[src/rtl/ins_fetch_pkg.sv]
// Shared definitions for the instruction fetch unit: sizes, opcodes, FSM states.
package ins_fetch_pkg;

  localparam int WORD_SIZE_DEF  = 8;
  localparam int INDEX_SIZE_DEF = 4;

  // Opcodes live in ir[7:4]
  localparam logic [3:0] OP_NOP  = 4'b0000;
  localparam logic [3:0] OP_ADD  = 4'b0001;
  localparam logic [3:0] OP_SUB  = 4'b0010;
  localparam logic [3:0] OP_NOR  = 4'b0011;
  localparam logic [3:0] OP_MOVR = 4'b0100;
  localparam logic [3:0] OP_MOVA = 4'b0101;
  localparam logic [3:0] OP_JZR  = 4'b0110;
  localparam logic [3:0] OP_JZI  = 4'b0111;
  localparam logic [3:0] OP_JNR  = 4'b1000;
  localparam logic [3:0] OP_ILL  = 4'b1001;
  localparam logic [3:0] OP_JNI  = 4'b1010;
  localparam logic [3:0] OP_SHL  = 4'b1011;
  localparam logic [3:0] OP_SHR  = 4'b1100;
  localparam logic [3:0] OP_LDI  = 4'b1101;
  localparam logic [3:0] OP_HALT = 4'b1111;

  typedef enum logic [1:0] {
    S_IDLE,
    S_FETCH,
    S_ISSUE,
    S_HALTED
  } state_t;

endpackage

[src/rtl/ins_next_pc.sv]
// Next-PC resolution: sequential advance or conditional jump target.
module ins_next_pc
  import ins_fetch_pkg::*;
#(
  parameter int WORD_SIZE  = WORD_SIZE_DEF,
  parameter int INDEX_SIZE = INDEX_SIZE_DEF
) (
  input  logic [WORD_SIZE-1:0]  ir,
  input  logic [INDEX_SIZE-1:0] prog_count,
  input  logic [WORD_SIZE-1:0]  reg_data,
  input  logic                  acc_zero,
  input  logic                  acc_neg,
  output logic [INDEX_SIZE-1:0] next_pc,
  output logic                  taken
);

  logic [3:0]            opcode;
  logic [INDEX_SIZE-1:0] seq_pc;
  logic [INDEX_SIZE-1:0] imm_tgt;
  logic [INDEX_SIZE-1:0] reg_tgt;
  logic                  unused_bits;

  assign opcode  = ir[7:4];
  // Natural overflow of the PC width gives the wrap from last address to 0
  assign seq_pc  = prog_count + INDEX_SIZE'(1);
  assign imm_tgt = INDEX_SIZE'(ir[3:0]);
  assign reg_tgt = INDEX_SIZE'(reg_data[3:0]);

  // Only the low nibbles carry targets; wider words are ignored here
  assign unused_bits = ^{ir, reg_data};

  // Pick the jump target when the flag condition holds, else fall through
  always_comb begin
    taken   = 1'b0;
    next_pc = seq_pc;
    case (opcode)
      OP_JZR: if (acc_zero) begin taken = 1'b1; next_pc = reg_tgt; end
      OP_JZI: if (acc_zero) begin taken = 1'b1; next_pc = imm_tgt; end
      OP_JNR: if (acc_neg)  begin taken = 1'b1; next_pc = reg_tgt; end
      OP_JNI: if (acc_neg)  begin taken = 1'b1; next_pc = imm_tgt; end
      default: ;
    endcase
  end

endmodule

[src/rtl/ins_fetch.sv]
// Instruction fetch/issue sequencer with valid/ready handshake to the datapath.
module ins_fetch
  import ins_fetch_pkg::*;
#(
  parameter int WORD_SIZE  = WORD_SIZE_DEF,
  parameter int INDEX_SIZE = INDEX_SIZE_DEF
) (
  input  logic                  clk,
  input  logic                  rst,
  input  logic                  start,
  output logic [INDEX_SIZE-1:0] prog_count,
  input  logic [WORD_SIZE-1:0]  ins_val,
  output logic [WORD_SIZE-1:0]  ir,
  output logic                  ins_valid,
  input  logic                  ins_ready,
  output logic [3:0]            reg_sel,
  input  logic [WORD_SIZE-1:0]  reg_data,
  input  logic                  acc_zero,
  input  logic                  acc_neg,
  output logic                  halted,
  output logic                  branch_taken,
  output logic                  illegal_op
);

  state_t                state, state_n;
  logic [INDEX_SIZE-1:0] pc_n;
  logic [INDEX_SIZE-1:0] jump_pc;
  logic                  jump_taken;
  logic                  ir_ld;
  logic                  hs;

  assign reg_sel = ir[3:0];
  assign hs      = (state == S_ISSUE) && ins_ready;

  ins_next_pc #(
    .WORD_SIZE  (WORD_SIZE),
    .INDEX_SIZE (INDEX_SIZE)
  ) u_next_pc (
    .ir         (ir),
    .prog_count (prog_count),
    .reg_data   (reg_data),
    .acc_zero   (acc_zero),
    .acc_neg    (acc_neg),
    .next_pc    (jump_pc),
    .taken      (jump_taken)
  );

  // State register; reset drops straight to IDLE so a pending issue is lost
  always_ff @(posedge clk or posedge rst) begin
    if (rst) state <= S_IDLE;
    else     state <= state_n;
  end

  // Next state, PC/IR update controls and the status outputs
  always_comb begin
    state_n      = state;
    pc_n         = prog_count;
    ir_ld        = 1'b0;
    ins_valid    = 1'b0;
    halted       = 1'b0;
    branch_taken = 1'b0;
    illegal_op   = 1'b0;
    case (state)
      S_IDLE: begin
        if (start) begin
          pc_n    = '0;
          state_n = S_FETCH;
        end
      end
      S_FETCH: begin
        ir_ld   = 1'b1;
        state_n = (ins_val[7:4] == OP_HALT) ? S_HALTED : S_ISSUE;
      end
      S_ISSUE: begin
        ins_valid = 1'b1;
        if (hs) begin
          pc_n         = jump_pc;
          branch_taken = jump_taken;
          illegal_op   = (ir[7:4] == OP_ILL);
          state_n      = S_FETCH;
        end
      end
      S_HALTED: begin
        halted = 1'b1;
        if (start) begin
          pc_n    = '0;
          state_n = S_FETCH;
        end
      end
      default: state_n = S_IDLE;
    endcase
  end

  // PC and IR hold steady through ISSUE until the handshake moves them on
  always_ff @(posedge clk or posedge rst) begin
    if (rst) begin
      prog_count <= '0;
      ir         <= '0;
    end else begin
      prog_count <= pc_n;
      if (ir_ld) ir <= ins_val;
    end
  end

endmodule

[config.mk]
export PLATFORM = asap7
export DESIGN_NAME = ins_fetch
export DESIGN_NICKNAME = d
export VERILOG_FILES = /design/src/rtl/ins_fetch_pkg.sv /design/src/rtl/ins_next_pc.sv /design/src/rtl/ins_fetch.sv
export SDC_FILE = /design/constraint.sdc
export NUM_CORES = 1
export LEC_CHECK = 0
export ABC_AREA = 1
export BUFFER_PORTS_ARGS = -buffer_cell BUFx3_ASAP7_75t_R
export CELL_PAD_IN_SITES_DETAIL_PLACEMENT = 2
export CELL_PAD_IN_SITES_GLOBAL_PLACEMENT = 2
export CORE_AREA = 1 1 10.1 8.5
export CORNER = BC
export DETAILED_ROUTE_END_ITERATION = 6
export DIE_AREA = 0 0 11.1 9.5
export PLACE_DENSITY = 0.75
export SLEW_MARGIN = 20
export SYNTH_ARGS = -nofsm -noshare
export SYNTH_HDL_FRONTEND = slang
export SYNTH_SLANG_ARGS = --single-unit
export TNS_END_PERCENT = 20
[constraint.sdc]
# times in ps, capacitances in fF
create_clock -name clk -period 170 [get_ports clk]
set_clock_uncertainty 20 [all_clocks]
set_input_delay 34 -clock clk [delete_from_list [all_inputs] [get_ports clk]]
set_output_delay 34 -clock clk [all_outputs]
set_load 1 [all_outputs]
==> results of run 1 <==
==> registers in the layout, indices dropped and copies added, names as in the netlist <==
signal,count
state,2
ir,8
prog_count,4
==> worst register-to-register path, stage by stage, from the launching register on <==
cell and delay, ps:
DFFASRHQNx1 50, BUFx3 18, INVx3 6, NAND3x2 17, OAI21x1 13, BUFx3 15
BUFx3 14, NOR2x1 9, NOR3x1 14, OAI21x1 10
==> cells in the final DEF (no fill, tap or decap) <==
cell,Yosys,routed
BUFx3,1,71
NOR2x1,22,18
NAND2x1,20,17
BUFx6f,3,17
OAI21x1,15,15
DFFASRHQNx1,14,14
TIEHIx1,1,14
INVx1,15,11
BUFx2,5,11
AO21x1,8,8
INVx2,3,7
NOR2x2,2,6
NAND2x2,2,5
AOI21x1,4,4
NOR3x1,4,4
AND3x1,3,3
OA21x2,3,3
NAND3x1,3,3
INVx6,1,2
NAND3x2,2,2
XOR2x2,2,2
AND3x4,1,1
INVx8,1,1
INVx3,1,1
XNOR2x2,1,1
AND2x4,1,1
AND2x2,1,1
AOI211x1,1,1
AND4x1,1,1
OA22x2,1,1
AND4x2,1,1
==> layer usage <==
metal  track usage [%]  up-vias  routed length (um)
M1                   -      641                   -
M2               13.61      828                 214
M3               12.28       58                 247
M4               1.412       18                  24
M5               1.514        0                  13
M6                   0        0                   0
M7                   0        -                   0
==> stage by stage <==
stage	total power [mW]	worst slack (ps)	area (um^2)
global route	1.525	-51.90	29.64
global placement	1.200	-14.86	26.43
floorplan	0.8461	-14.64	18.98
CTS	1.402	-47.72	28.75
finish	1.466	-45.63	29.64
detailed placement	1.213	-16.61	26.43
==> layout make-up <==
type,instances,area (um^2)
clock buffers,3,0.2187
fillers,458,36.49
multi-input cells,98,11.31
well taps,54,1.575
inverters,22,1.341
tie cells,14,0.6124
flip-flops and latches,14,5.307
repair buffers,96,9.273
==> what timing repair did <==
item                       4_1_cts  5_1_grt
setup endpoints to repair       20       23
hold endpoints to repair         8        0
setup buffers                    8        6
gates resized for setup         19        8
hold buffers                     8        0
pin swaps                       15        4
==> worst paths after layout <==
path	depth (start not counted)	slack (ps)	to
min in group clk	3	6	ir[3]$_DFFE_PP0P_
min reg2reg	2	36	ir[2]$_DFFE_PP0P_
max reg2reg	9	-29	prog_count[1]$_DFFE_PP0P_
max in group asynchronous	2	112	state[1]$_DFFE_PP0P_
min	2	-0.7	ir[1]$_DFFE_PP0P_
max	6	-46	branch_taken
==> kinds of logic after synthesis <==
logic type,after synthesis
and+or+nand+nor,63
buffers and inverters,31
other,1
AOI/OAI and AO/OA,32
xor gates and xnor gates,3
DFF,14
==> where the power goes <==
group / total, mW / internal [mW] / switching (mW)
clock network: 0.0613 / 0.0240 / 0.0373
registers: 0.255 / 0.194 / 0.0605
logic: 1.15 / 0.618 / 0.532
==> results.sh, run 1 <==
export IMPL_status="complete, but fails checks"
export IMPL_violations="hold timing, setup timing"
export IMPL_ys_warn_count=1
export IMPL_drive_above_1_share_pct=54.25
export IMPL_cts_buffers_inserted=3
export IMPL_cp_cell_sequence="BUFx3 > INVx3 > NAND3x2 > OAI21x1 > AND3x1 > BUFx3"
export IMPL_peakVddDrop_mv=7.307
export IMPL_yosys_area_top_type="DFFASRHQNx1"
export IMPL_insertion_delay_ps=30
export IMPL_r2r_start="ir[7]$_DFFE_PP0P_"
export IMPL_core_area_um2=66.13
export IMPL_synth_most_common_cell="NOR2x1"
export IMPL_cp_max_fo=5
export IMPL_die_height_um=9.500
export IMPL_synth_cell_type_count=32
export IMPL_hold_class="in -> async"
export IMPL_numPortBuffers=37
export IMPL_worst_ep_required_time_ps=116
export IMPL_die_area_um2=105.5
export IMPL_synthToLayoutAreaGrowth_pct=60.96
export IMPL_cp_slowest_cell="DFFASRHQNx1"
export IMPL_synth_compound_area_share_pct=19.24
export IMPL_cp_end_kind="output port"
export IMPL_ios=42
export IMPL_drt_iter0_markers=9
export IMPL_rsz0062_at_grt="true"
export IMPL_initial_core_util_pct=27.84
export IMPL_timing_final_crit_share_pct=126.8
export IMPL_fp_row_count=27
export IMPL_setup_viol=16
export IMPL_synth_area_um2=18.42
export IMPL_avgSynthCellArea_um2=0.1279
export IMPL_viasPerCell=5.133
export IMPL_cts_reportedPaths_clkPinSlew_ps=17
export IMPL_powerDensity_nw_per_um2=49450
export IMPL_hold_viol=1
export IMPL_slew_headroom_pct=70.82
export IMPL_timing_final_max_slew_violations=0
export IMPL_cp_num_buf_inv=3
export IMPL_overflow=0
export IMPL_period_minus_slack_ps=215.6
export IMPL_placed_cells=276
export IMPL_grt_max_degree=15
export IMPL_fin_cells=301
export IMPL_ant_nets=0
export IMPL_synth_cells=144
export IMPL_finalWorstSetupSlack_ps=-45.63
export IMPL_cts_tree="done"
export IMPL_whs_ps=-0.7036
export IMPL_critPathLaunch="ir[7]$_DFFE_PP0P_"
export IMPL_crit_path_frequent_cell="BUFx3"
export IMPL_synth_comb_area_leader="simple AND/OR/NAND/NOR gates"
export IMPL_synth_simple_gate_area_share_pct=37.37
export IMPL_htreeDepth=1
export IMPL_path_class="reg -> out"
export IMPL_drc=0
export IMPL_cp_top_family="flip-flops"
export IMPL_arrival_ps=162
export IMPL_ys_async_sr_fraction_pct=100.0
export IMPL_synth_seq_area_share_pct=28.82
export IMPL_netlist_top_cells_count="22 x NOR2x1, 20 x NAND2x1, 15 x INVx1, 15 x OAI21x1, 14 x DFFASRHQNx1"
export IMPL_synth_top_area_share_pct=28.82
export IMPL_place_congestion=0.5138
export IMPL_wl_um=500
export IMPL_hpwl_um=389.5
export IMPL_track_usage_pct=5.982
export IMPL_firstDrtPassIters=2
export IMPL_synth_ff_type="DFFASRHQNx1"
export IMPL_finalSetupTns_ps=-340.7
export IMPL_synth_adder_area_share_pct=0
export IMPL_vias=1545
export IMPL_diodes=0
export IMPL_numClockSinks=14
export IMPL_cts_root_buf="BUFx2"
export IMPL_max_freq_mhz=4638
export IMPL_cellLeakagePower_nw=18.05
export IMPL_grt_pass1_vias=1642
export IMPL_start_kind="register"
export IMPL_synthXorXnorAreaFrac_pct=2.613
export IMPL_cpPeakStageDelay_ps=50
export IMPL_layout_nets=271
export IMPL_synth_area_leaders="DFFASRHQNx1 29%, NOR2x1 10%, NAND2x1 9.5%"
export IMPL_maxCapViolCount=0
export IMPL_fin_util_pct=44.82
export IMPL_ys_ff_latch=14
export IMPL_cts_path_max_buffers=2
export IMPL_wl_per_cell_um=1.661
export IMPL_dieWidth_um=11.10
export IMPL_grt_pass1_wl_um=788
export IMPL_tightest_slew_ps=93.36
No activity file was read; power rests on OpenSTA's default activity.
==> inputs of run 2 (changes only) <==
Settings changed: ABC_AREA 1 to 0, CORE_AREA 1 1 10.1 8.5 to 1 1 8.9 7.6, DIE_AREA 0 0 11.1 9.5 to 0 0 9.9 8.6, PLACE_DENSITY 0.75 to 0.76.
==> results.sh, run 2 <==
export IMPL_status="complete, but fails checks"
export IMPL_violations="setup timing"
export IMPL_cp_cell_sequence="INVx2 > AND3x4 > BUFx3 > OA21x2 > BUFx3"
export IMPL_vias=1363
export IMPL_viasPerCell=5.800
export IMPL_slew_headroom_pct=71.68
export IMPL_powerDensity_nw_per_um2=50740
export IMPL_synth_cell_type_count=27
export IMPL_whs_ps=4.656
export IMPL_cts_reportedPaths_clkPinSlew_ps=20
export IMPL_fin_cells=235
export IMPL_drc=0
export IMPL_period_minus_slack_ps=207.0
export IMPL_timing_final_crit_share_pct=121.8
export IMPL_yosys_area_top_type="DFFASRHQNx1"
export IMPL_top_layer_used="M5"
export IMPL_grt_pass1_wl_um=684
export IMPL_die_height_um=8.600
export IMPL_synthXorXnorAreaFrac_pct=0
export IMPL_grt_max_degree=15
export IMPL_cellLeakagePower_nw=13.30
export IMPL_worst_ep_required_time_ps=116
export IMPL_final_common_cell="BUFx3"
export IMPL_timing_final_max_slew_violations=0
export IMPL_cts_buffers_inserted=3
export IMPL_numClockSinks=14
export IMPL_synth_area_um2=13.09
export IMPL_cp_end_kind="output port"
export IMPL_synth_simple_gate_area_share_pct=15.26
export IMPL_firstDrtPassIters=4
export IMPL_synth_compound_area_share_pct=33.63
export IMPL_largestRegisters="ir x8, prog_count x4, state x2"
export IMPL_postPlaceCellArea_um2=19.86
export IMPL_avgSynthCellArea_um2=0.1364
export IMPL_fp_row_count=24
export IMPL_ios=42
export IMPL_synth_ff_type="DFFASRHQNx1"
export IMPL_ant_nets=0
export IMPL_insertion_delay_ps=32
export IMPL_m3RoutedLength_um=233
export IMPL_ys_async_sr_fraction_pct=100.0
export IMPL_final_area_um2=22.89
export IMPL_max_freq_mhz=4831
export IMPL_finalSetupTns_ps=-304.0
export IMPL_synth_adder_area_share_pct=0
export IMPL_crit_path_frequent_cell="BUFx3"
export IMPL_cp_max_fo=2
export IMPL_cp_slowest_cell="DFFASRHQNx1"
export IMPL_placed_cells=210
export IMPL_synth_top_area_share_pct=40.53
export IMPL_peakVddDrop_mv=6.860
export IMPL_numPortBuffers=37
export IMPL_track_usage_pct=6.493
export IMPL_rsz0062_at_grt="true"
export IMPL_die_area_um2=85.14
export IMPL_wl_m4_um=20
export IMPL_cts_tree="done"
export IMPL_largest_register="ir"
export IMPL_arrival_ps=153
export IMPL_maxCapViolCount=0
export IMPL_path_class="reg -> out"
export IMPL_netlist_top_cells_count="14 x DFFASRHQNx1, 14 x INVx1, 10 x AO21x1, 10 x OA21x2, 7 x BUFx2"
export IMPL_synth_comb_area_leader="compound AO/OA/AOI/OAI gates"
export IMPL_final_cell_mix="62 x BUFx3, 14 x DFFASRHQNx1, 14 x TIEHIx1, 13 x BUFx2, 10 x OA21x2"
export IMPL_dieWidth_um=9.900
export IMPL_htreeDepth=1
export IMPL_drive_above_1_share_pct=66.84
export IMPL_finalWorstSetupSlack_ps=-37.00
export IMPL_grt_pass1_vias=1401
export IMPL_synth_area_leaders="DFFASRHQNx1 41%, OA21x2 7.8%, AO21x1 6.7%"
export IMPL_layout_nets=210
export IMPL_setup_viol=13
export IMPL_synthToLayoutAreaGrowth_pct=74.83
export IMPL_synth_seq_area_share_pct=40.53
export IMPL_overflow=0
export IMPL_hpwl_um=317.4
export IMPL_tightest_slew_ps=90.64
export IMPL_core_area_um2=50.74
export IMPL_ys_ff_latch=14
export IMPL_initial_core_util_pct=25.81
export IMPL_cpPeakStageDelay_ps=48
export IMPL_hold_class="in -> reg"
export IMPL_start_kind="register"
export IMPL_wl_um=448
export IMPL_drt_iter0_markers=18
export IMPL_cts_root_buf="BUFx2"
export IMPL_pre_cts_ws_ps=-23.35
export IMPL_synth_cells=96
export IMPL_diodes=0
export IMPL_largest_register_ffs=8
export IMPL_place_congestion=0.5766
export IMPL_hold_viol=0
export IMPL_ys_warn_count=1
export IMPL_cts_path_max_buffers=2
export IMPL_wirelength_m2_um=170
export IMPL_wl_per_cell_um=1.906
==> run 2: power by group <==
part           switching [mW]  leakage (nW)  internal, mW
clock network          0.0438         0.283        0.0502
logic                   0.330          11.4         0.482
registers              0.0497          1.64         0.206
total                   0.423          13.3         0.738
==> run 2: per-stage QoR <==
step	util, %	power [mW]
3_3_place_gp	39.14	0.9134
2_1_floorplan	-	0.6497
3_5_place_dp	39.14	0.9260
5_1_grt	45.11	1.199
4_1_cts	44.20	1.118
6_report	45.11	1.161
==> run 2: cell families (layout without fill, tap and decap cells) <==
logic type	Yosys count	after routing
compound gates	36	36
buf+inv	24	102
flops	14	14
other cells	1	14
simple gates	21	21
==> run 2: critical path: cells and delay by family (launching register included) <==
family	cells	cell delay (ps)
compound gates	1	16
simple gates	1	21
flops	1	48
buf+inv	3	35
==> run 2: what timing repair did <==
| action | CTS | global route |
|---|---|---|
| setup endpoints to repair | 14 | 24 |
| hold buffers | 10 | 0 |
| hold endpoints to repair | 16 | 0 |
| setup buffers | 8 | 3 |
| resized for setup | 14 | 9 |
| pin swaps | 7 | 9 |
==> run 2: layout make-up <==
cell class	count	area [um^2]
Clock buffer	4	0.3937
Fill cell	344	27.85
Inverter	17	0.9185
Multi-Input combinational cell	57	6.823
Sequential cell	14	5.307
Tap cell	48	1.400
Tie cell	14	0.6124
Timing Repair Buffer	81	7.436
==> run 2: layer usage <==
metal / GRT usage, % / up-vias
M3: 13.79 / 60
M5: 3.147 / 0
M4: 1.675 / 26
M7: 0 / -
M6: 0 / 0
M2: 12.79 / 770
M1: - / 507
==> run 2: path summary, 6_finish.rpt <==
| check | slack [ps] | startpoint | to | cells past startpoint |
|---|---|---|---|---|
| worst max-delay path | -37 | state[1]$_DFFE_PP0P_ | branch_taken | 5 |
| worst min-delay path | 5 | ins_val[0] | ir[0]$_DFFE_PP0P_ | 3 |
| worst max register to register | -34 | ir[6]$_DFFE_PP0P_ | prog_count[1]$_DFFE_PP0P_ | 6 |
| worst min register to register | 30 | prog_count[3]$_DFFE_PP0P_ | prog_count[3]$_DFFE_PP0P_ | 2 |
| max in group asynchronous | 103 | rst | state[1]$_DFFE_PP0P_ | 3 |
| min in group asynchronous | 11 | rst | state[0]$_DFFE_PP0P_ | 3 |
==> inputs of run 3 (changes only) <==
Settings changed: BUFFER_PORTS_ARGS -buffer_cell BUFx3_ASAP7_75t_R to unset, CORE_AREA 1 1 8.9 7.6 to 1 1 7.5 6.5, DIE_AREA 0 0 9.9 8.6 to 0 0 8.5 7.5, DONT_BUFFER_PORTS set to 1, PLACE_DENSITY 0.76 to 0.83.
Clock period 170 ps to 245 ps, I/O delays scaled along.
==> results.sh, run 3 (synthesis results as in run 2) <==
export IMPL_power_switching_mw=0.2172
export IMPL_die_height_um=7.500
export IMPL_switching_share_pct=41.85
export IMPL_wl_um=321
export IMPL_layout_nets=141
export IMPL_place_congestion=0.4801
export IMPL_tightest_slew_ps=89.02
export IMPL_peakVddDrop_mv=5.029
export IMPL_r2r_start="ir[5]$_DFFE_PP0P_"
export IMPL_slew_headroom_pct=72.18
export IMPL_cp_top_family="flip-flops"
export IMPL_hpwl_um=241.6
export IMPL_pre_cts_ws_ps=40.67
export IMPL_whs_ps=3.420
export IMPL_worst_ep_required_time_ps=176
export IMPL_diodes=0
export IMPL_grt_pass1_vias=1024
export IMPL_cts_path_max_buffers=2
export IMPL_cts_root_buf="BUFx2"
export IMPL_rsz0062_at_grt="false"
export IMPL_initial_core_util_pct=37.73
export IMPL_drt_iter0_markers=8
export IMPL_core_area_um2=34.70
export IMPL_cts_buffers_inserted=3
export IMPL_pwr_share_clk_pct=8.5
export IMPL_p_comb_share_pct=56.2
export IMPL_status="complete, no violations"
export IMPL_cpPeakStageDelay_ps=61
export IMPL_vias=1025
export IMPL_track_usage_pct=6.428
export IMPL_htreeDepth=1
export IMPL_reg2reg_depth=5
export IMPL_arrival_ps=161
export IMPL_m3RoutedLength_um=153
export IMPL_largestRegisters="ir x8, prog_count x4, state x2"
export IMPL_fp_row_count=20
export IMPL_synthToLayoutAreaGrowth_pct=18.04
export IMPL_finalWorstSetupSlack_ps=14.55
export IMPL_final_cell_mix="14 x INVx1, 14 x DFFASRHQNx1, 14 x TIEHIx1, 12 x BUFx2"
export IMPL_start_kind="register"
export IMPL_hold_class="in -> async"
export IMPL_numPortBuffers=0
export IMPL_timing_final_max_slew_violations=0
export IMPL_wl_per_cell_um=2.045
export IMPL_cp_end_kind="output port"
export IMPL_die_area_um2=63.75
export IMPL_period_minus_slack_ps=230.5
export IMPL_reg2reg_slack_ps=36
export IMPL_ios=42
export IMPL_drc=0
export IMPL_powerDensity_nw_per_um2=33580
export IMPL_max_freq_mhz=4339
export IMPL_path_class="reg -> out"
export IMPL_cts_tree="done"
export IMPL_largest_register_ffs=8
export IMPL_largest_register="ir"
export IMPL_wl_m4_um=34
export IMPL_finalSetupTns_ps=0
export IMPL_cp_cell_sequence="INVx4 > AND4x2 > OA21x2"
export IMPL_timing_final_crit_share_pct=94.06
export IMPL_cp_slowest_cell="DFFASRHQNx1"
export IMPL_hold_viol=0
export IMPL_cts_reportedPaths_clkPinSlew_ps=19
export IMPL_ant_nets=0
export IMPL_seqPwrFrac_pct=35.3
export IMPL_setup_viol=0
export IMPL_dieWidth_um=8.500
export IMPL_post_cts_setup_buffer_count=0
export IMPL_cellLeakagePower_nw=6.939
export IMPL_power_mw=0.5189
export IMPL_drive_above_1_share_pct=38.46
export IMPL_overflow=0
export IMPL_fin_cells=157
export IMPL_firstDrtPassIters=2
export IMPL_viasPerCell=6.529
export IMPL_cp_num_buf_inv=1
export IMPL_r2r_end="prog_count[1]$_DFFE_PP0P_"
export IMPL_p_int_mw=0.3018
export IMPL_grt_pass1_wl_um=503
export IMPL_maxCapViolCount=0
export IMPL_cp_max_fo=6
export IMPL_fin_util_pct=44.54
export IMPL_postPlaceCellArea_um2=14.58
export IMPL_wirelength_m2_um=113
export IMPL_placed_cells=145
export IMPL_grt_max_degree=15
export IMPL_insertion_delay_ps=31
export IMPL_numClockSinks=14
export IMPL_final_area_um2=15.45
run 3: cell count changes in the layout (fill, tap and decap cells not counted), sizes merged:
cell / delta
BUF: -70
run 3: final cells by class:
type                            instances  area [um^2]
Timing Repair Buffer                   12       0.9185
Clock buffer                            3       0.2187
Inverter                               17       0.8311
Multi-Input combinational cell         57        6.401
Sequential cell                        14        5.307
Tie cell                               14       0.6124
Tap cell                               40        1.166
Fill cell                             243        19.25
run 3: what timing repair did:
item / in CTS / in global routing
hold buffers: 9 / 0
endpoints found under the hold margin: 10 / 0
resized for setup: 0 / 0
run 3: per-layer routing:
metal  GRT usage, %  up-vias  part of all wire [%]
M2            13.18      566                    35
M6                0        0                     0
M7                0        -                     0
M4            2.983       25                    11
M1                -      368                     -
M3            12.69       66                    48
M5            2.834        0                   5.9
run 3: how the worst max path moves through the flow:
| stage | cells past startpoint | startpoint | to |
|---|---|---|---|
| after global placement | 5 | ir[5]$_DFFE_PP0P_ | prog_count[1]$_DFFE_PP0P_ |
| final | 3 | ir[5]$_DFFE_PP0P_ | branch_taken |
| after detailed placement | 5 | ir[5]$_DFFE_PP0P_ | prog_count[1]$_DFFE_PP0P_ |
| after floorplan | 4 | state[1]$_DFFE_PP0P_ | illegal_op |
| after CTS | 3 | state[1]$_DFFE_PP0P_ | illegal_op |
| after global routing | 3 | ir[5]$_DFFE_PP0P_ | branch_taken |
run 3: power groups by stage:
stage	Combinational [mW]	Clock, mW	Sequential [mW]
after floorplan	0.271	0	0.179
after global placement	0.287	0	0.185
after detailed placement	0.290	0	0.186
after CTS	0.294	0.0444	0.184
after global routing	0.307	0.0477	0.186
final	0.292	0.0442	0.183
